The PDK used here is IHP SG13G2 with a modified .lib file: the timing, capacitance and power values were changed, while the .lef, .gds and wire RC files are unchanged. All results below are for the modified .lib, and differ from what the original PDK gives.

==> src/rtl/logic_stream_fifo_single_clock.sv <==
// logic_stream_fifo_single_clock: single-clock valid/ready FIFO of CAPACITY x WIDTH words; ports aclk, areset_n, rx_tvalid/rx_tdata/rx_tready (in), tx_tready/tx_tvalid/tx_tdata (out)
module logic_stream_fifo_single_clock #(
  parameter int WIDTH = 1,
  parameter int CAPACITY = 256
) (
  input  logic             aclk,
  input  logic             areset_n,
  input  logic             rx_tvalid,
  input  logic [WIDTH-1:0] rx_tdata,
  output logic             rx_tready,
  input  logic             tx_tready,
  output logic             tx_tvalid,
  output logic [WIDTH-1:0] tx_tdata
);
  localparam int PW = $clog2(CAPACITY);
  localparam int CW = $clog2(CAPACITY + 1);
  localparam logic [PW-1:0] LAST = PW'(CAPACITY - 1);
  if (CAPACITY < 4 || WIDTH < 1) begin : g_bad_params
    $error("logic_stream_fifo_single_clock: CAPACITY must be >= 4 and WIDTH >= 1");
  end
  logic [WIDTH-1:0] mem [CAPACITY];
  logic [PW-1:0] wr_ptr, rd_ptr;
  logic [CW-1:0] count, next_count;
  logic push, pop;
  assign push = rx_tvalid & rx_tready;
  assign pop = tx_tvalid & tx_tready;
  assign next_count = count + CW'(push) - CW'(pop);
  assign tx_tdata = mem[rd_ptr];
  always_ff @(posedge aclk or negedge areset_n)
    if (!areset_n) begin
      wr_ptr <= '0;
      rd_ptr <= '0;
      count <= '0;
      rx_tready <= 1'b0;
      tx_tvalid <= 1'b0;
    end else begin
      if (push) wr_ptr <= wr_ptr == LAST ? '0 : wr_ptr + 1'b1;
      if (pop) rd_ptr <= rd_ptr == LAST ? '0 : rd_ptr + 1'b1;
      count <= next_count;
      rx_tready <= next_count < CW'(CAPACITY);
      tx_tvalid <= next_count != '0;
    end
  always_ff @(posedge aclk)
    if (push) mem[wr_ptr] <= rx_tdata;
endmodule

==> config.mk <==
export PLATFORM = ihp-sg13g2
export DESIGN_NAME = logic_stream_fifo_single_clock
export DESIGN_NICKNAME = d
export VERILOG_FILES = /design/src/rtl/logic_stream_fifo_single_clock.sv
export SDC_FILE = /design/constraint.sdc
export NUM_CORES = 1
export LEC_CHECK = 0
export ABC_AREA = 0
export BUFFER_PORTS_ARGS = -buffer_cell sg13g2_buf_1
export CORE_AREA = 22 22 284 287
export CTS_CLUSTER_DIAMETER = 80
export DETAILED_ROUTE_END_ITERATION = 10
export DIE_AREA = 0 0 306 309
export GPL_ROUTABILITY_DRIVEN = 0
export GPL_TIMING_DRIVEN = 0
export HOLD_SLACK_MARGIN = 0.1
export LIB_FILES = /design/modified/sg13g2_stdcell_typ_1p20V_25C.lib
export SETUP_SLACK_MARGIN = 0.05
export SLEW_MARGIN = 25
export SYNTH_ARGS = -nofsm -noshare
export SYNTH_HDL_FRONTEND = slang
export SYNTH_SLANG_ARGS = --single-unit
==> constraint.sdc <==
create_clock -name aclk -period 2.2 [get_ports aclk]
set_input_delay 0.11 -clock aclk [delete_from_list [all_inputs] [get_ports aclk]]
set_output_delay 0.11 -clock aclk [all_outputs]
set_load 0.005 [all_outputs]
==> ihp-sg13g2_excerpts/config.mk <==
# Excerpt of ihp-sg13g2/config.mk
# A value set with ?= is a default, which the design's own settings replace.
export DONT_USE_CELLS += \
sg13g2_lgcp_1 \
sg13g2_sighold \
sg13g2_slgcp_1 \
sg13g2_dfrbp_2
export CORE_MARGIN ?= 17.5
export PLACE_DENSITY ?= 0.65
export MIN_ROUTING_LAYER    ?= Metal2
export MAX_ROUTING_LAYER    ?= Metal5
==> ihp-sg13g2_excerpts/tech.lef <==
# Excerpt of ihp-sg13g2/lef/sg13g2_tech.lef
LAYER Metal2
  TYPE ROUTING ;
  DIRECTION VERTICAL ;
  PITCH 0.48 ;
  WIDTH 0.20 ;
END Metal2
LAYER Metal3
  TYPE ROUTING ;
  DIRECTION HORIZONTAL ;
  PITCH 0.42 ;
  WIDTH 0.20 ;
END Metal3
LAYER Metal4
  TYPE ROUTING ;
  DIRECTION VERTICAL ;
  PITCH 0.48 ;
  WIDTH 0.20 ;
END Metal4
LAYER Metal5
  TYPE ROUTING ;
  DIRECTION HORIZONTAL ;
  PITCH 0.42 ;
  WIDTH 0.20 ;
END Metal5
# Excerpt of ihp-sg13g2/lef/sg13g2_stdcell.lef
SITE CoreSite
  CLASS CORE ;
  SIZE 0.48 BY 3.78 ;
END CoreSite
==> ihp-sg13g2_excerpts/setRC.tcl <==
# Excerpt of ihp-sg13g2/setRC.tcl
# kohm/um and pF/um, for estimates until the routed wires are extracted.
set_layer_rc -layer Metal2 -resistance 2.53519E-03 -capacitance 1.69121E-04
set_layer_rc -layer Metal3 -resistance 1.54329E-03 -capacitance 1.82832E-04
set_layer_rc -layer Metal4 -resistance 6.31424E-04 -capacitance 1.66454E-04
set_layer_rc -layer Metal5 -resistance 6.84051E-04 -capacitance 8.57431E-05
set_wire_rc -signal -resistance 2.07259E-03 -capacitance 1.73072E-04
set_wire_rc -clock -resistance 2.48603E-03 -capacitance 1.44812E-04
==> ihp-sg13g2_excerpts/modified/cells.lib <==
/* modified .lib (not the original values) */
/* An excerpt, not the whole library; the values are the modified ones that the flow read. Cells:
   for some kinds of gate, the type with the most total area after synthesis of run 1. Some cells of
   the worst setup path after synthesis of run 1 are included. Some of that path's arcs have their
   delay table, with only the index points near the path's slews and loads. Of an arc's conditions,
   only those that set its delay on the path are kept. Further tables are examples, with their first
   few index points only. Everything else is left out. */
/* /design/modified/sg13g2_stdcell_typ_1p20V_25C.lib (modified) */
library (sg13g2_stdcell_typ_1p20V_25C) {
  delay_model : table_lookup;
  capacitive_load_unit (1,pf);
  leakage_power_unit : "1pW";
  time_unit : "1ns";
  voltage_unit : "1V";
  nom_voltage : 1.2;
  power_lut_template (POWER_7x7ds1) {
    variable_1 : input_transition_time;
    variable_2 : total_output_net_capacitance;
  }
  lu_table_template (TIMING_DELAY_7x7ds1) {
    variable_1 : input_net_transition;
    variable_2 : total_output_net_capacitance;
  }
  power_lut_template (passive_POWER_7x1ds1) {
    variable_1 : input_transition_time;
  }
  cell (sg13g2_a21oi_2) {
    area : 14.5152;
    pin (Y) {
      direction : "output";
      function : "!((A1*A2)+B1)";
      timing () {
        related_pin : "B1";
        timing_sense : negative_unate;
        timing_type : combinational;
        when : "(A1 * !A2)";
        cell_fall (TIMING_DELAY_7x7ds1) {
          index_1 ("0.0186, 0.0966");
          index_2 ("0.001, 0.0468");
          values ( \
            "0.0306621, 0.113082", \
            "0.0603775, 0.183582" \
          );
        }
      }
    }
    pin (A1) {
      direction : "input";
      capacitance : 0.004011;
    }
    pin (A2) {
      direction : "input";
      capacitance : 0.00419539;
    }
    pin (B1) {
      direction : "input";
      capacitance : 0.00389168;
    }
  }
  cell (sg13g2_a22oi_1) {
    area : 10.8486;
    cell_leakage_power : 72.2098;
    pin (Y) {
      direction : "output";
      function : "!((A1*A2)+(B1*B2))";
    }
    pin (A1) {
      direction : "input";
      capacitance : 0.00214149;
    }
    pin (A2) {
      direction : "input";
      capacitance : 0.00213603;
    }
    pin (B1) {
      direction : "input";
      capacitance : 0.00209613;
    }
    pin (B2) {
      direction : "input";
      capacitance : 0.00208062;
    }
  }
  cell (sg13g2_and2_1) {
    area : 9.072;
    cell_leakage_power : 96.327;
    pin (X) {
      direction : "output";
      function : "(A*B)";
    }
    pin (A) {
      direction : "input";
      capacitance : 0.00256799;
    }
    pin (B) {
      direction : "input";
      capacitance : 0.00256148;
    }
  }
  cell (sg13g2_and3_1) {
    area : 12.7008;
    pin (X) {
      direction : "output";
      function : "(A*B*C)";
      timing () {
        related_pin : "B";
        timing_sense : positive_unate;
        timing_type : combinational;
        cell_fall (TIMING_DELAY_7x7ds1) {
          index_1 ("0.0966, 0.174");
          index_2 ("0.001, 0.0234, 0.039");
          values ( \
            "0.114798, 0.180531, 0.22005", \
            "0.141975, 0.209618, 0.249201" \
          );
        }
      }
    }
    pin (A) {
      direction : "input";
      capacitance : 0.00256108;
    }
    pin (B) {
      direction : "input";
      capacitance : 0.00253955;
    }
    pin (C) {
      direction : "input";
      capacitance : 0.0025477;
    }
  }
  cell (sg13g2_buf_16) {
    area : 45.36;
    pin (X) {
      direction : "output";
      function : "A";
      timing () {
        related_pin : "A";
        timing_sense : positive_unate;
        timing_type : combinational;
        cell_fall (TIMING_DELAY_7x7ds1) {
          index_1 ("0.0186, 0.0966");
          index_2 ("0.001, 0.3744");
          values ( \
            "0.0820598, 0.168428", \
            "0.130204, 0.218254" \
          );
        }
      }
    }
    pin (A) {
      direction : "input";
      capacitance : 0.0117644;
    }
  }
  cell (sg13g2_buf_2) {
    area : 9.072;
    cell_leakage_power : 121.635;
    pin (X) {
      direction : "output";
      function : "A";
    }
    pin (A) {
      direction : "input";
      capacitance : 0.00180729;
    }
  }
  cell (sg13g2_dfrbpq_1) {
    area : 48.9888;
    cell_leakage_power : 260.363;
    pin (Q) {
      direction : "output";
      function : "IQ";
      timing () {
        related_pin : "CLK";
        timing_sense : non_unate;
        timing_type : rising_edge;
        cell_fall (TIMING_DELAY_7x7ds1) {
          index_1 ("0.0186, 0.0966");
          index_2 ("0.001, 0.0234");
          values ( \
            "0.240685, 0.326224", \
            "0.299355, 0.385091" \
          );
        }
      }
    }
    pin (CLK) {
      direction : "input";
      capacitance : 0.0026035;
      internal_power () {
        rise_power (passive_POWER_7x1ds1) {
          index_1 ("0.0186, 0.0966, 0.174");
          values ( \
            "0.0082851, 0.00799537, 0.00801517" \
          );
        }
      }
    }
    pin (D) {
      direction : "input";
      capacitance : 0.00133444;
    }
    pin (RESET_B) {
      direction : "input";
      capacitance : 0.00478146;
    }
    ff (IQ,IQN) {
      clear : "RESET_B'";
      clocked_on : "CLK";
      next_state : "D";
    }
  }
  cell (sg13g2_inv_1) {
    area : 5.4432;
    cell_leakage_power : 47.8824;
    pin (Y) {
      direction : "output";
      function : "!(A)";
      timing () {
        related_pin : "A";
        timing_sense : negative_unate;
        timing_type : combinational;
        cell_rise (TIMING_DELAY_7x7ds1) {
          index_1 ("0.0186, 0.0966");
          index_2 ("0.001, 0.0234");
          values ( \
            "0.0265285, 0.109517", \
            "0.0513851, 0.164319" \
          );
        }
      }
    }
    pin (A) {
      direction : "input";
      capacitance : 0.00278143;
    }
  }
  cell (sg13g2_mux2_1) {
    area : 18.144;
    cell_leakage_power : 118.243;
    pin (X) {
      direction : "output";
      function : "(!S*A0)+(S*A1)";
      internal_power () {
        related_pin : "S";
        rise_power (POWER_7x7ds1) {
          index_1 ("0.0186, 0.0966, 0.174");
          index_2 ("0.001, 0.0234");
          values ( \
            "0.008986, 0.0093628", \
            "0.00889558, 0.00925326", \
            "0.00886469, 0.00915228" \
          );
        }
      }
    }
    pin (A0) {
      direction : "input";
      capacitance : 0.0020298;
    }
    pin (A1) {
      direction : "input";
      capacitance : 0.00210577;
    }
    pin (S) {
      direction : "input";
      capacitance : 0.00368673;
    }
  }
  cell (sg13g2_mux4_1) {
    area : 38.1024;
    pin (X) {
      direction : "output";
      function : "(A0*(!S0*!S1))+(A1*(S0*!S1))+(A2*(!S0*S1))+(A3*(S0*S1))";
      timing () {
        related_pin : "S0";
        timing_sense : negative_unate;
        timing_type : combinational;
        when : "(A2 * !A3 * S1)";
        cell_rise (TIMING_DELAY_7x7ds1) {
          index_1 ("0.0186, 0.0966");
          index_2 ("0.001, 0.0234");
          values ( \
            "0.19863, 0.289734", \
            "0.24078, 0.332253" \
          );
        }
      }
    }
    pin (A0) {
      direction : "input";
      capacitance : 0.00203115;
    }
    pin (A1) {
      direction : "input";
      capacitance : 0.00201461;
    }
    pin (A2) {
      direction : "input";
      capacitance : 0.00203017;
    }
    pin (A3) {
      direction : "input";
      capacitance : 0.00207525;
    }
    pin (S0) {
      direction : "input";
      capacitance : 0.00602161;
    }
    pin (S1) {
      direction : "input";
      capacitance : 0.00366318;
    }
  }
  cell (sg13g2_nand2_1) {
    area : 7.2576;
    cell_leakage_power : 54.4346;
    pin (Y) {
      direction : "output";
      function : "!(A*B)";
      internal_power () {
        related_pin : "B";
        rise_power (POWER_7x7ds1) {
          index_1 ("0.0186, 0.0966");
          index_2 ("0.001, 0.0234, 0.039");
          values ( \
            "0.00174552, 0.00187754, 0.00185545", \
            "0.00160901, 0.00175573, 0.00176038" \
          );
        }
      }
    }
    pin (A) {
      direction : "input";
      capacitance : 0.00256848;
    }
    pin (B) {
      direction : "input";
      capacitance : 0.00265053;
    }
  }
  cell (sg13g2_nand3_1) {
    area : 9.072;
    pin (Y) {
      direction : "output";
      function : "!(A*B*C)";
      timing () {
        related_pin : "C";
        timing_sense : negative_unate;
        timing_type : combinational;
        cell_fall (TIMING_DELAY_7x7ds1) {
          index_1 ("0.0966, 0.174");
          index_2 ("0.001, 0.0234, 0.039");
          values ( \
            "0.1318, 0.355783, 0.504334", \
            "0.158824, 0.397791, 0.548299" \
          );
        }
      }
    }
    pin (A) {
      direction : "input";
      capacitance : 0.002563;
    }
    pin (B) {
      direction : "input";
      capacitance : 0.00267845;
    }
    pin (C) {
      direction : "input";
      capacitance : 0.00265146;
    }
  }
  cell (sg13g2_nor2_1) {
    area : 7.2576;
    cell_leakage_power : 77.1189;
    pin (Y) {
      direction : "output";
      function : "!(A+B)";
    }
    pin (A) {
      direction : "input";
      capacitance : 0.0022501;
    }
    pin (B) {
      direction : "input";
      capacitance : 0.0021601;
    }
  }
  cell (sg13g2_nor2b_2) {
    area : 12.7008;
    pin (Y) {
      direction : "output";
      function : "!(A+!B_N)";
      timing () {
        related_pin : "B_N";
        timing_sense : positive_unate;
        timing_type : combinational;
        cell_rise (TIMING_DELAY_7x7ds1) {
          index_1 ("0.0186, 0.0966, 0.174");
          index_2 ("0.001, 0.0468");
          values ( \
            "0.0989822, 0.269617", \
            "0.146896, 0.31768", \
            "0.178706, 0.350489" \
          );
        }
      }
    }
    pin (A) {
      direction : "input";
      capacitance : 0.00419702;
    }
    pin (B_N) {
      direction : "input";
      capacitance : 0.00198355;
    }
  }
  cell (sg13g2_o21ai_1) {
    area : 9.072;
    cell_leakage_power : 97.5128;
    pin (Y) {
      direction : "output";
      function : "!((A1+A2)*B1)";
      timing () {
        related_pin : "A1";
        timing_sense : negative_unate;
        timing_type : combinational;
        cell_rise (TIMING_DELAY_7x7ds1) {
          index_1 ("0.0186, 0.0966");
          index_2 ("0.001, 0.0234");
          values ( \
            "0.0949149, 0.31755", \
            "0.135395, 0.363565" \
          );
        }
      }
    }
    pin (A1) {
      direction : "input";
      capacitance : 0.00357384;
    }
    pin (A2) {
      direction : "input";
      capacitance : 0.00354104;
    }
    pin (B1) {
      direction : "input";
      capacitance : 0.00340221;
    }
  }
  cell (sg13g2_or2_1) {
    area : 9.072;
    cell_leakage_power : 57.4475;
    pin (X) {
      direction : "output";
      function : "(A+B)";
      timing () {
        related_pin : "A";
        timing_sense : positive_unate;
        timing_type : combinational;
        cell_rise (TIMING_DELAY_7x7ds1) {
          index_1 ("0.0186, 0.0966, 0.174");
          index_2 ("0.001, 0.0234");
          values ( \
            "0.0834227, 0.181065", \
            "0.138425, 0.236841", \
            "0.173896, 0.273599" \
          );
        }
      }
    }
    pin (A) {
      direction : "input";
      capacitance : 0.00180219;
    }
    pin (B) {
      direction : "input";
      capacitance : 0.0016769;
    }
  }
  cell (sg13g2_tiehi) {
    area : 7.2576;
    cell_leakage_power : 45.8722;
    pin (L_HI) {
      direction : "output";
      function : "1";
    }
  }
  cell (sg13g2_xnor2_1) {
    area : 14.5152;
    cell_leakage_power : 103.227;
    pin (Y) {
      direction : "output";
      function : "!(A^B)";
      timing () {
        related_pin : "A";
        timing_sense : non_unate;
        timing_type : combinational;
        cell_rise (TIMING_DELAY_7x7ds1) {
          index_1 ("0.0186, 0.0966");
          index_2 ("0.001, 0.0234");
          values ( \
            "0.0614676, 0.210649", \
            "0.0925897, 0.246999" \
          );
        }
      }
    }
    pin (A) {
      direction : "input";
      capacitance : 0.00416012;
    }
    pin (B) {
      direction : "input";
      capacitance : 0.00376535;
    }
  }
}
Results with the modified .lib:
# == Yosys cells after proc, flatten, opt, wreduce, memory -nomap -nowiden ==
# Memory sizes are Yosys's and may differ from the RTL's.
# Cells that the tools add are included.
# op_classes
n_addsub,4
magnitude_cmp,1
n_eq_ne,2
muxes,4
bitwise_logic,2
reduce_logical,1
# ops
cell,count
8-bit by 1-bit adder with 8-bit output (second input constant),2
8-bit == test (second input constant),2
8-bit 2-to-1 mux,2
9-bit by 1-bit adder with 9-bit output,1
9-bit less-than comparator (second input constant),1
9-bit nonzero test,1
9-bit by 1-bit subtractor with 9-bit output,1
1-bit bitwise AND,2
1-bit 2-to-1 mux,2
# word_totals
regBits,27
mem_bits_rw,256
word_cells,20
memories,1
# mem_list
name,words,word_bits,read_ports,rd_clocked_by_memory_dff,wr,line,rtl
mem,256,1,1,0,1,21,logic [WIDTH-1:0] mem [CAPACITY];

# == Longest topological paths before layout ==
# Gate-level depths: netlist of run 1.
# logic_depth
ltp_word,4
depth_mapped,9

# == Worst setup path before layout of run 1 ==
# Ideal clock, no wire load.
# synth_path
kind,reg2out
startpoint,register rd_ptr[1]
endpoint,output tx_tdata
t_arrival_ps,1523
required_time_ps,2090
setup_slack_ps,567
path_stages_with_launch,9
path_buffers,1
path_cell_list,dfrbpq_1 > buf_16 > mux4_1 > nor2b_2 > a21oi_2 > a221oi_1 > nand3_1 > and3_1 > a221oi_1
# synth_between
elab_chain_cells,1
# synth_lines
item,line,rtl
start: declaration,22,"logic [PW-1:0] wr_ptr, rd_ptr;"
start signal: assignment,38,if (pop) rd_ptr <= rd_ptr == LAST ? '0 : rd_ptr + 1'b1;
memory read 256 x 1 bit,n/a,
end: declaration,13,output logic [WIDTH-1:0] tx_tdata
# Every way passes these cells.

# == Worst setup path after layout of run 1 ==
# layout_path
startpoint,register rd_ptr[2]
endpoint,output tx_tdata
# The elaborated chain is that of the path after synthesis.

# == Cells and area after synthesis of run 1, for the excerpt's cell types ==
# synth_cells_by_type
cell,count,total_area_um2
dfrbpq_1,283,13863.8
mux2_1,271,4917.0
mux4_1,61,2324.2
nand2_1,170,1233.8
nor2_1,97,704.0
nand3_1,53,480.8
buf_2,49,444.5
xnor2_1,22,319.3
buf_16,5,226.8
a22oi_1,16,173.6
and2_1,14,127.0
o21ai_1,9,81.6
or2_1,5,45.4
a21oi_2,3,43.5
inv_1,7,38.1
and3_1,2,25.4
nor2b_2,1,12.7
tiehi,1,7.3
other types (23),184,2150.1
all cells,1253,27219.0

# == Slew, load and delay along the worst setup path after synthesis of run 1 ==
# Ideal clock, no wire load.
# synth_launch
kind,reg2out
launch_clk_at_ns,0.0000
# synth_arcs
cell,arc,edges,input_slew_ns,load_pF,cell_delay_ns,t_out_ns
dfrbpq_1,CLK -> Q,rise -> fall,0.0000,0.0116,0.2670,0.2670
buf_16,A -> X,fall -> fall,0.0699,0.0426,0.1234,0.3905
mux4_1,S0 -> X,fall -> rise,0.0333,0.0020,0.2107,0.6012
nor2b_2,B_N -> Y,rise -> rise,0.0357,0.0040,0.1206,0.7218
a21oi_2,B1 -> Y,rise -> fall,0.0470,0.0020,0.0437,0.7655
a221oi_1,A2 -> Y,fall -> rise,0.0521,0.0028,0.2254,0.9909
nand3_1,C -> Y,rise -> fall,0.1616,0.0025,0.1703,1.1612
and3_1,B -> X,fall -> fall,0.1087,0.0020,0.1221,1.2833
a221oi_1,A2 -> Y,fall -> rise,0.0240,0.0050,0.2393,1.5226
# synth_path_end
t_arrival_ns,1.5226
required_time_ns,2.0900
setup_slack_ns,0.5674

Results with the modified .lib:
==> results of run 1 <==
[kinds of logic after synthesis]
kind of cell,Yosys count,share of synthesized area [%]
buf+inv,139,6.193
other cells,1,0.02666
mux,333,26.68
compound gates,43,1.671
flops,283,50.93
xor+xnor,27,1.440
simple gates,427,13.06
[power groups by stage]
stage	registers [W]	clock network, W	logic, W
floorplan	0.00570	0	0.00267
global placement	0.00573	0	0.00372
detailed placement	0.00574	0	0.00400
CTS	0.00568	0.00339	0.00435
global route	0.00571	0.00356	0.00472
finish	0.00569	0.00337	0.00446
[routing by layer]
layer	wire length, um	part of all wire (%)
Metal3	27750	46
Metal2	30400	50
Metal5	46	0.076
Metal4	2085	3.5
[cells in the final DEF, fill, tap and decap left out, types with 4 or more instances in the layout]
| cell | instances |
|---|---|
| xor2_1 | 5 |
| or2_1 | 5 |
| mux4_1 | 61 |
| dfrbpq_1 | 281 |
| nand2_2 | 12 |
| nand2b_2 | 4 |
| tiehi | 256 |
| nand3b_1 | 4 |
| xnor2_1 | 22 |
| nor2_1 | 92 |
| buf_16 | 59 |
| o21ai_1 | 9 |
| nor3_1 | 6 |
| a21oi_2 | 4 |
| buf_8 | 31 |
| nand2b_1 | 12 |
| buf_4 | 46 |
| nand3_1 | 53 |
| a21oi_1 | 10 |
| buf_2 | 59 |
| inv_1 | 10 |
| buf_1 | 114 |
| a22oi_1 | 16 |
| nor2b_1 | 14 |
| and2_1 | 12 |
| mux2_1 | 270 |
| nor2_2 | 17 |
| nand2_1 | 168 |
| nand4_1 | 11 |
[per-stage QoR]
| step | area, um^2 | std cells | setup WS, ns |
|---|---|---|---|
| 3_3_place_gp | 29110 | 1514 | -0.3426 |
| 4_1_cts | 32640 | 1677 | -0.7541 |
| 3_5_place_dp | 29810 | 1610 | -1.702 |
| 5_1_grt | 32960 | 1691 | -0.9151 |
| 6_report | 32960 | 1691 | -0.7586 |
| 2_1_floorplan | 29070 | 1508 | 0.5674 |
[state kept, by name, summed over array words and instances, names as in the netlist]
signal / count
rx_tready: 1
rd_ptr: 8
mem: 256
count: 9
wr_ptr: 8
tx_tvalid: 1
[final cells by class]
type                       instances  share of cell area [%]
inverter                           8                  0.1376
sequential                       283                   42.08
multi-input combinational        830                   35.53
timing repair buffer             131                   4.729
buffer                           130                   5.671
clock buffer                      49                   6.150
clock inverter                     4                 0.07157
tie                              256                   5.638
[worst max-delay path by stage]
stage / start / to / slack (ns) / cells after the start
3_3_place_gp: rd_ptr[1]$_DFFE_PN0P_ / tx_tdata / -0.34 / 8
3_5_place_dp: rd_ptr[1]$_DFFE_PN0P_ / tx_tdata / -1.70 / 12
4_1_cts: rd_ptr[0]$_DFFE_PN0P_ / tx_tdata / -0.75 / 12
2_1_floorplan: rd_ptr[1]$_DFFE_PN0P_ / tx_tdata / 0.57 / 8
5_1_grt: rd_ptr[0]$_DFFE_PN0P_ / tx_tdata / -0.92 / 12
6_report: rd_ptr[2]$_DFFE_PN0P_ / tx_tdata / -0.76 / 12
[timing repair]
item	CTS	global route
setup buffers	13	15
gates resized for setup	107	43
hold buffers	1	0
endpoints found under the setup margin	157	182
endpoints found under the hold margin	1	0
pin swaps	19	9
==> impl_metrics.tcl, run 1 <==
set metrics [dict create \
    status "complete, but fails checks" \
    violations "negative setup slack" \
    track_usage_pct 8.339 \
    start_kind "flop" \
    wl_per_cell_um 35.65 \
    cts_root_buffer "buf_8" \
    multiInputGateArea_mm2 0.01171 \
    critical_path_buf_inv_count 6 \
    clockPowerShare_pct 24.9 \
    drv_slew 0 \
    synthFlopType "dfrbpq_1" \
    pwr-share-seq_pct 42.1 \
    metal3_usage_pct 13.87 \
    p_int_w 0.009945 \
    synth_seq_cells 283 \
    syn_area_per_cell_um2 21.72 \
    dpl.hpwl_um 46050 \
    ys_seq_area_share_pct 50.93 \
    crit_path_end_kind "output pin" \
    vdd_drop_max_v 0.008492 \
    finalWirelength_um 60280 \
    port_buffers 6 \
    required_ns 2.09 \
    cp_slowest_cell "a221oi_1" \
    die_h_um 309 \
    synthTopCellsByArea "dfrbpq_1 51%, mux2_1 18%, mux4_1 8.5%" \
    synth_common_cells "283 x dfrbpq_1, 271 x mux2_1, 170 x nand2_1" \
    static-leakage-power_nw 1831 \
    grt_antenna_before_repair 0 \
    drv_cap 0 \
    overflow 0 \
    ff_latch_area_mm2 0.01387 \
    vias_per_cell 6.111 \
    critPathTopFamily "buffers and inverters" \
    r2r_start "rd_ptr[0]$_DFFE_PN0P_" \
    syn_to_final_growth_pct 21.08 \
    power.switching_w 0.003576 \
    reg2reg_to "rd_ptr[5]$_DFFE_PN0P_" \
    crit_path_frequent_cell "buf_8" \
    grt_pass1_wl_um 87720 \
    cp_cell_sequence "buf_8, buf_8, buf_8, buf_8, buf_4, o21ai_1, a22oi_1, nand4_1, nand4_1, nand2b_1, a221oi_1, buf_2" \
    crit_type "reg2out" \
    pwr_density_cell_mw_per_mm2 410.3 \
    yosysTopAreaCell "dfrbpq_1" \
    r2r_cells 11 \
    power_w 0.01352 \
    drv_fanout 0 \
    finalSetupViolations 1 \
    grt_pass1_vias 10950 \
    htreeDepth 3 \
    swShare_pct 26.45 \
    hold_class "in2async" \
    core-area_mm2 0.06823 \
    cts_sinks 283 \
    grt-busiest-layer "Metal2" \
    use_metal4_pct 0.4390 \
    utilization_pct 48.30 \
    clock_skew_ns 0.01234 \
    drt_iter0_drc 684 \
    dieWidth_um 306 \
    whs_ns 0.1683 \
    r2r_slack_ns 0.12 \
    clock_latency_ns 0.39 \
    synth_most_common_cell "dfrbpq_1" \
    p_comb_share_pct 33.0 \
    arrival_ns 2.85 \
    min_period_ns 2.959 \
    rsz0062_at_grt "true" \
    grt_max_degree 9 \
    cts_max_path_buffers 3 \
    hold_viol 0 \
    row_count 69 \
    synth_top_area_share_pct 50.93 \
    synthCells 1253 \
    max_freq_mhz 338.0 \
    path_max_fanout 8 \
    start_util_pct 39.89 \
    boundaryPins 8 \
    critPathMaxStageDelay_ns 0.37 \
    grt_util_metal2_pct 19.70 \
    drtAntennaViolNets 0 \
    clk_pin_slew_worst_paths_ns 0.03 \
    first_pass_iters 4 \
    die_area_mm2 0.09455 \
    cts_tree "built" \
    num-nets-final 1690 \
    finalSetupTns_ns -0.7586 \
    setup_slack_ns -0.7586 \
    max_slew_margin_pct 80.47 \
    synth_area_mm2 0.02722 \
    taps 0 \
    worst_pin_slew_ns 0.4896 \
    drc 0 \
    yosys_warnings 1 \
    cts_made_buffers 45 \
    finalCritPeriodShare_pct 134.5 \
    nFillCells 3784 \
    vias 10334 \
    yosysUniqueCellTypes 41 \
    diodes 0 \
    drive_gt1_share_pct 14.73 \
]
Power figures use the tool's default switching activity.
==> inputs of run 2 (changes only) <==
--- a/config.mk
+++ b/config.mk
@@ -15,6 +15,7 @@
 export GPL_TIMING_DRIVEN = 0
 export HOLD_SLACK_MARGIN = 0.1
 export LIB_FILES = /design/modified/sg13g2_stdcell_typ_1p20V_25C.lib
+export PLACE_DENSITY_LB_ADDON = 0.15
 export SETUP_SLACK_MARGIN = 0.05
 export SLEW_MARGIN = 25
 export SYNTH_ARGS = -nofsm -noshare
Results with the modified .lib:
==> run 2 against run 1 <==
Net effect: the flow still finishes with violations (negative setup slack); count of clock-buffer cells in the layout up 2; flip-flop and latch count unchanged; clock power up 3%; utilization up 0.46 points; die area unchanged; via count down 1.1%; non-clock buffer count up 15; sequential power about the same; clock skew about the same; design area up 0.96%; register-to-register slack about the same; critical path depth unchanged; critical path type unchanged; highest routed layer unchanged.
==> impl_metrics.tcl, run 2 (same netlist as run 1, synthesis figures left out) <==
set metrics [dict create \
    fin_cells 1707 \
    grt_max_degree 9 \
    boundaryPins 8 \
    critical_path_buf_inv_count 7 \
    start_util_pct 39.89 \
    clock_latency_ns 0.39 \
    largest_reg_flops 256 \
    track_usage_pct 8.784 \
    nFillCells 3809 \
    core-area_mm2 0.06823 \
    vdd_drop_max_v 0.01126 \
    hold_class "in2reg" \
    power.switching_w 0.003687 \
    start_kind "flop" \
    drtAntennaViolNets 0 \
    clock_skew_ns 0.01235 \
    cts_made_buffers 46 \
    crit_type "reg2out" \
    grt_pass1_wl_um 90330 \
    pwr-share-seq_pct 41.2 \
    routed-wl-metal3_um 29940 \
    cp_slowest_cell "a221oi_1" \
    taps 0 \
    largest_register "mem" \
    rsz0062_at_grt "true" \
    static-leakage-power_nw 1812 \
    cts_root_buffer "buf_8" \
    diodes 0 \
    die_area_mm2 0.09455 \
    drc 0 \
    layout_common_cells "282 x dfrbpq_1, 270 x mux2_1, 256 x tiehi, 168 x nand2_1, 120 x buf_1" \
    cts_max_path_buffers 3 \
    post-place-cells 1609 \
    routed-wl-metal4_um 1371 \
    wl_per_cell_um 37.08 \
    dpl.hpwl_um 48040 \
    setup_slack_ns -0.6919 \
    drive_gt1_share_pct 15.29 \
    max_freq_mhz 345.8 \
    overflow 0 \
    finalSetupTns_ns -0.6919 \
    pwr_density_cell_mw_per_mm2 414.6 \
    required_ns 2.09 \
    cts_sinks 283 \
    min_period_ns 2.892 \
    drv_slew 0 \
    dieWidth_um 306 \
    die_h_um 309 \
    grt_antenna_before_repair 0 \
    worst_pin_slew_ns 0.4413 \
    row_count 69 \
    final_common_cell "dfrbpq_1" \
    p_comb_share_pct 33.7 \
    drt_iter0_drc 479 \
    max_slew_margin_pct 82.40 \
    finalCritPeriodShare_pct 131.4 \
    clockPowerShare_pct 25.2 \
    cp_cell_sequence "buf_8, buf_16, buf_16, buf_16, buf_16, buf_1, mux4_1, a22oi_1, a21oi_1, o21ai_1, a221oi_1, buf_2" \
    htreeDepth 3 \
    critPathTopFamily "compound AO/OA/AOI/OAI gates" \
    vias 10220 \
    drv_fanout 0 \
    first_pass_iters 4 \
    arrival_ns 2.78 \
    syn_to_final_growth_pct 22.24 \
    status "complete, but fails checks" \
    largestRegisters "mem: 256 flops, count: 9 flops" \
    finalSetupViolations 1 \
    metal2_length_um 31940 \
    vias_per_cell 5.987 \
    violations "negative setup slack" \
    critPathMaxStageDelay_ns 0.45 \
    clk_pin_slew_worst_paths_ns 0.03 \
    num-nets-final 1706 \
    grt_pass1_vias 10846 \
    hold_viol 0 \
    path_max_fanout 8 \
    port_buffers 6 \
    finalWirelength_um 63290 \
    p_int_w 0.01010 \
    swShare_pct 26.73 \
    crit_path_frequent_cell "buf_16" \
    crit_path_end_kind "output pin" \
    drv_cap 0 \
    cts_tree "built" \
]
-- run 2: cell types whose count changed in the layout (fill, tap and decap cells not counted), moves of 2 or more --
cell,before,now
buf_16,59,62
buf_2,59,61
a21oi_2,4,6
a21oi_1,10,8
buf_4,46,48
buf_8,31,34
buf_1,114,120
inv_1,10,8
-- run 2: per-layer routing --
layer,vias up,track usage (%),part of all wire [%]
Metal1,5295,-,-
Metal2,4783,20.39,50
Metal3,139,15.15,47
Metal4,3,0.1326,2.2
Metal5,-,0,0.057
-- run 2: timing repair --
item | 4_1_cts | 5_1_grt
pin swaps | 21 | 10
hold buffers | 2 | 0
setup buffers | 27 | 16
gates resized for setup | 133 | 31
endpoints found under the setup margin | 167 | 168
hold endpoints to repair | 2 | 0
-- run 2: worst reg2reg max path, delay by kind of cell (launching register included) --
family	cells	stage delay, ns
buffers and inverters	6	0.92
and+or+nand+nor	4	0.46
DFF	1	0.31
muxes	1	0.20
-- run 2: through the flow --
step / instance area [um^2] / total power (W) / util (%) / setup slack [ns] / hold WS [ns]
6_report: 33270 / 0.01379 / 48.76 / -0.6919 / 0.1882
5_1_grt: 33270 / 0.01432 / 48.76 / -0.8840 / 0.1605
4_1_cts: 33030 / 0.01376 / 48.41 / -0.7310 / 0.1425
3_5_place_dp: 29800 / 0.009825 / 43.68 / -1.769 / 0.4297
3_3_place_gp: 29110 / 0.009539 / 42.67 / -0.3610 / 0.4225
2_1_floorplan: 29070 / 0.008369 / - / 0.5674 / 0.2613
-- run 2: power groups by stage --
stage          Sequential, W  Clock, W  Combinational (W)
2_1_floorplan        0.00570         0            0.00267
6_report             0.00568   0.00347            0.00464
4_1_cts              0.00568   0.00351            0.00457
5_1_grt              0.00570   0.00370            0.00492
3_3_place_gp         0.00573         0            0.00381
3_5_place_dp         0.00573         0            0.00409
-- run 2: area by class of cell --
type                       count  area [um^2]  share of cell area (%)
buffer                       130         1931                   5.802
clock buffer                  51         2096                   6.298
clock inverter                 3        19.96                 0.05998
inverter                       8        45.36                  0.1363
multi-input combinational    830        11720                   35.21
sequential                   283        13870                   41.67
tie                          256         1858                   5.584
timing repair buffer         146         1742                   5.235
-- run 2: worst paths after layout --
path                                    endpoint  cells after the start  slack (ns)                  start
setup / recovery                        tx_tdata                     12       -0.69  rd_ptr[0]$_DFFE_PN0P_
hold / removal                  mem[0]$_DFFE_PP_                      3        0.19               rx_tdata
setup reg to reg              mem[223]$_DFFE_PP_                     11        0.11    rx_tready$_DFF_PN0_
hold reg to reg              rx_tready$_DFF_PN0_                      1        0.44     count[8]$_DFF_PN0_
max in group asynchronous  wr_ptr[5]$_DFFE_PN0P_                      4        0.88               areset_n
min in group asynchronous  rd_ptr[2]$_DFFE_PN0P_                      2        0.55               areset_n
==> inputs of run 3 (changes only) <==
--- a/config.mk
+++ b/config.mk
@@ -6,11 +6,11 @@
 export NUM_CORES = 1
 export LEC_CHECK = 0
 export ABC_AREA = 0
-export BUFFER_PORTS_ARGS = -buffer_cell sg13g2_buf_1
 export CORE_AREA = 22 22 284 287
 export CTS_CLUSTER_DIAMETER = 80
 export DETAILED_ROUTE_END_ITERATION = 10
 export DIE_AREA = 0 0 306 309
+export DONT_BUFFER_PORTS = 1
 export GPL_ROUTABILITY_DRIVEN = 0
 export GPL_TIMING_DRIVEN = 0
 export HOLD_SLACK_MARGIN = 0.1
Results with the modified .lib:
==> run 3 against run 2 <==
Net effect: the run still ends with negative setup slack unresolved; fmax grew 6.1%; non-clock buffer count shrank 9; sequential share of layout area up 0.20 points; worst setup slack gained 0.17 ns; final cell count decreased by 0.53%; global-route usage is essentially flat; design area down 0.46%; die area is the same; wire length increased by 0.41%; combinational power fell by 2%; count of clock-buffer cells in the layout fell by 2; utilization is 0.22 points lower; critical endpoint unchanged.
==> impl_metrics.tcl, run 3 (same netlist as run 1, synthesis figures left out) <==
set metrics [dict create \
    cts_made_buffers 45 \
    final_common_cell "dfrbpq_1" \
    status "complete, but fails checks" \
    drt_iter0_drc 530 \
    critical_path_buf_inv_count 4 \
    grt_max_degree 28 \
    max_slew_margin_pct 77.92 \
    grt_pass1_wl_um 90690 \
    min_period_ns 2.726 \
    path_max_fanout 8 \
    start_util_pct 39.89 \
    arrival_ns 2.62 \
    first_pass_iters 5 \
    drive_gt1_share_pct 15.14 \
    worst_pin_slew_ns 0.5537 \
    core-area_mm2 0.06823 \
    cp_slowest_cell "a221oi_1" \
    grt_pass1_vias 10923 \
    clock_skew_ns 0.01430 \
    wl_per_cell_um 37.43 \
    largest_reg_flops 256 \
    num-nets-final 1696 \
    drv_slew 0 \
    diodes 0 \
    utilization_pct 48.54 \
    row_count 69 \
    r2r_start "wr_ptr[0]$_DFFE_PN0P_" \
    start_kind "flop" \
    largestRegisters "mem: 256 flops, count: 9 flops" \
    swShare_pct 26.79 \
    hold_class "in2reg" \
    violations "negative setup slack" \
    crit_path_frequent_cell "buf_16" \
    vias 10236 \
    cts_sinks 283 \
    vdd_drop_max_v 0.005819 \
    finalSetupTns_ns -0.5263 \
    vias_per_cell 6.028 \
    cts_tree "built" \
    max_freq_mhz 366.8 \
    power.switching_w 0.003649 \
    rsz0062_at_grt "true" \
    die_area_mm2 0.09455 \
    p_comb_share_pct 33.3 \
    layout_common_cells "281 x dfrbpq_1, 270 x mux2_1, 256 x tiehi, 167 x nand2_1, 113 x buf_1" \
    dieWidth_um 306 \
    cp_cell_sequence "buf_16, buf_16, buf_16, buf_2, mux4_1, or2_1, nand3_1, nand4_1, a221oi_1, a221oi_1" \
    whs_ns 0.1941 \
    crit_path_end_kind "output pin" \
    drtAntennaViolNets 0 \
    htreeDepth 3 \
    boundaryPins 8 \
    r2r_cells 9 \
    cts_max_path_buffers 3 \
    clk_pin_slew_worst_paths_ns 0.03 \
    syn_to_final_growth_pct 21.68 \
    die_h_um 309 \
    clock_latency_ns 0.38 \
    port_buffers 0 \
    drv_fanout 0 \
    cts_root_buffer "buf_8" \
    drv_cap 0 \
    pwr_density_cell_mw_per_mm2 411.3 \
    critPathTopFamily "compound AO/OA/AOI/OAI gates" \
    critPathMaxStageDelay_ns 0.41 \
    static-leakage-power_nw 1819 \
    min_path_cells 3 \
    p_int_w 0.009970 \
    taps 0 \
    setup_slack_ns -0.5263 \
    reg2reg_to "mem[82]$_DFFE_PP_" \
    dpl.hpwl_um 47970 \
    largest_register "mem" \
    finalCritPeriodShare_pct 123.9 \
    nFillCells 3802 \
    holdPathEnd "mem[0]$_DFFE_PP_" \
    worstHoldStart "rx_tdata" \
    hold_viol 0 \
    finalWirelength_um 63550 \
    finalSetupViolations 1 \
    r2r_slack_ns 0.15 \
    drc 0 \
    crit_type "reg2out" \
    required_ns 2.09 \
    overflow 0 \
    track_usage_pct 8.770 \
    pwr-share-seq_pct 41.7 \
    grt_antenna_before_repair 0 \
    clockPowerShare_pct 25.0 \
]
==> run 3: cell types whose count changed in the layout (fill, tap and decap cells not counted), moves of 2 or more <==
| cell | previous run | this run |
|---|---|---|
| buf_1 | 120 | 113 |
| buf_16 | 62 | 60 |
| inv_2 | 3 | 1 |
| buf_4 | 48 | 44 |
| inv_1 | 8 | 12 |
==> run 3: worst max path at each step <==
| stage | startpoint | to | slack (ns) | cells after the start |
|---|---|---|---|---|
| 6_report | rd_ptr[1]$_DFFE_PN0P_ | tx_tdata | -0.53 | 10 |
| 3_3_place_gp | rd_ptr[0]$_DFFE_PN0P_ | tx_tdata | -0.28 | 8 |
| 2_1_floorplan | rd_ptr[1]$_DFFE_PN0P_ | tx_tdata | 0.57 | 8 |
| 4_1_cts | rd_ptr[0]$_DFFE_PN0P_ | tx_tdata | -0.62 | 11 |
| 5_1_grt | rd_ptr[0]$_DFFE_PN0P_ | tx_tdata | -0.80 | 11 |
| 3_5_place_dp | rd_ptr[1]$_DFFE_PN0P_ | tx_tdata | -1.66 | 11 |
==> run 3: layout make-up <==
cell class | count | area [um^2] | area share [%]
sequential | 283 | 13870 | 41.87
multi-input combinational | 830 | 11720 | 35.39
clock buffer | 49 | 2027 | 6.119
buffer | 130 | 1905 | 5.752
tie | 256 | 1858 | 5.610
timing repair buffer | 137 | 1669 | 5.040
inverter | 8 | 45.36 | 0.1370
clock inverter | 5 | 27.22 | 0.08217
==> run 3: metrics by stage <==
stage	setup slack, ns	std cells	instance area [um^2]	total power (W)
2_1_floorplan	0.5674	1508	29070	0.008369
3_3_place_gp	-0.2805	1508	29070	0.009531
3_5_place_dp	-1.655	1599	29730	0.009794
4_1_cts	-0.6218	1673	32700	0.01357
5_1_grt	-0.7962	1698	33120	0.01413
6_report	-0.5263	1698	33120	0.01362
==> run 3: power by group through the flow <==
stage          Clock [W]  Sequential, W  Combinational [W]
2_1_floorplan          0        0.00570            0.00267
3_3_place_gp           0        0.00573            0.00380
3_5_place_dp           0        0.00574            0.00406
4_1_cts          0.00343        0.00568            0.00446
5_1_grt          0.00361        0.00570            0.00482
6_report         0.00341        0.00568            0.00453
==> run 3: worst reg2reg max path: cells and delay by family (launching register included) <==
kind / cells / stage delay (ns)
flip-flops: 1 / 0.27
multiplexers: 1 / 0.17
buffers and inverters: 5 / 0.96
AND/OR/NAND/NOR: 3 / 0.47
==> run 3: metal layers <==
metal / up-vias / routed length (um) / GRT usage [%]
Metal4: 2 / 1108 / 0
Metal2: 4806 / 32830 / 20.84
Metal1: 5291 / - / -
Metal5: - / 50 / 0
Metal3: 137 / 29560 / 14.86
==> run 3: timing repair <==
action,in CTS,in global routing
hold buffers,2,0
pin swaps,22,12
resized for setup,119,45
endpoints found under the setup margin,171,166
endpoints found under the hold margin,29,0
setup buffers,19,20
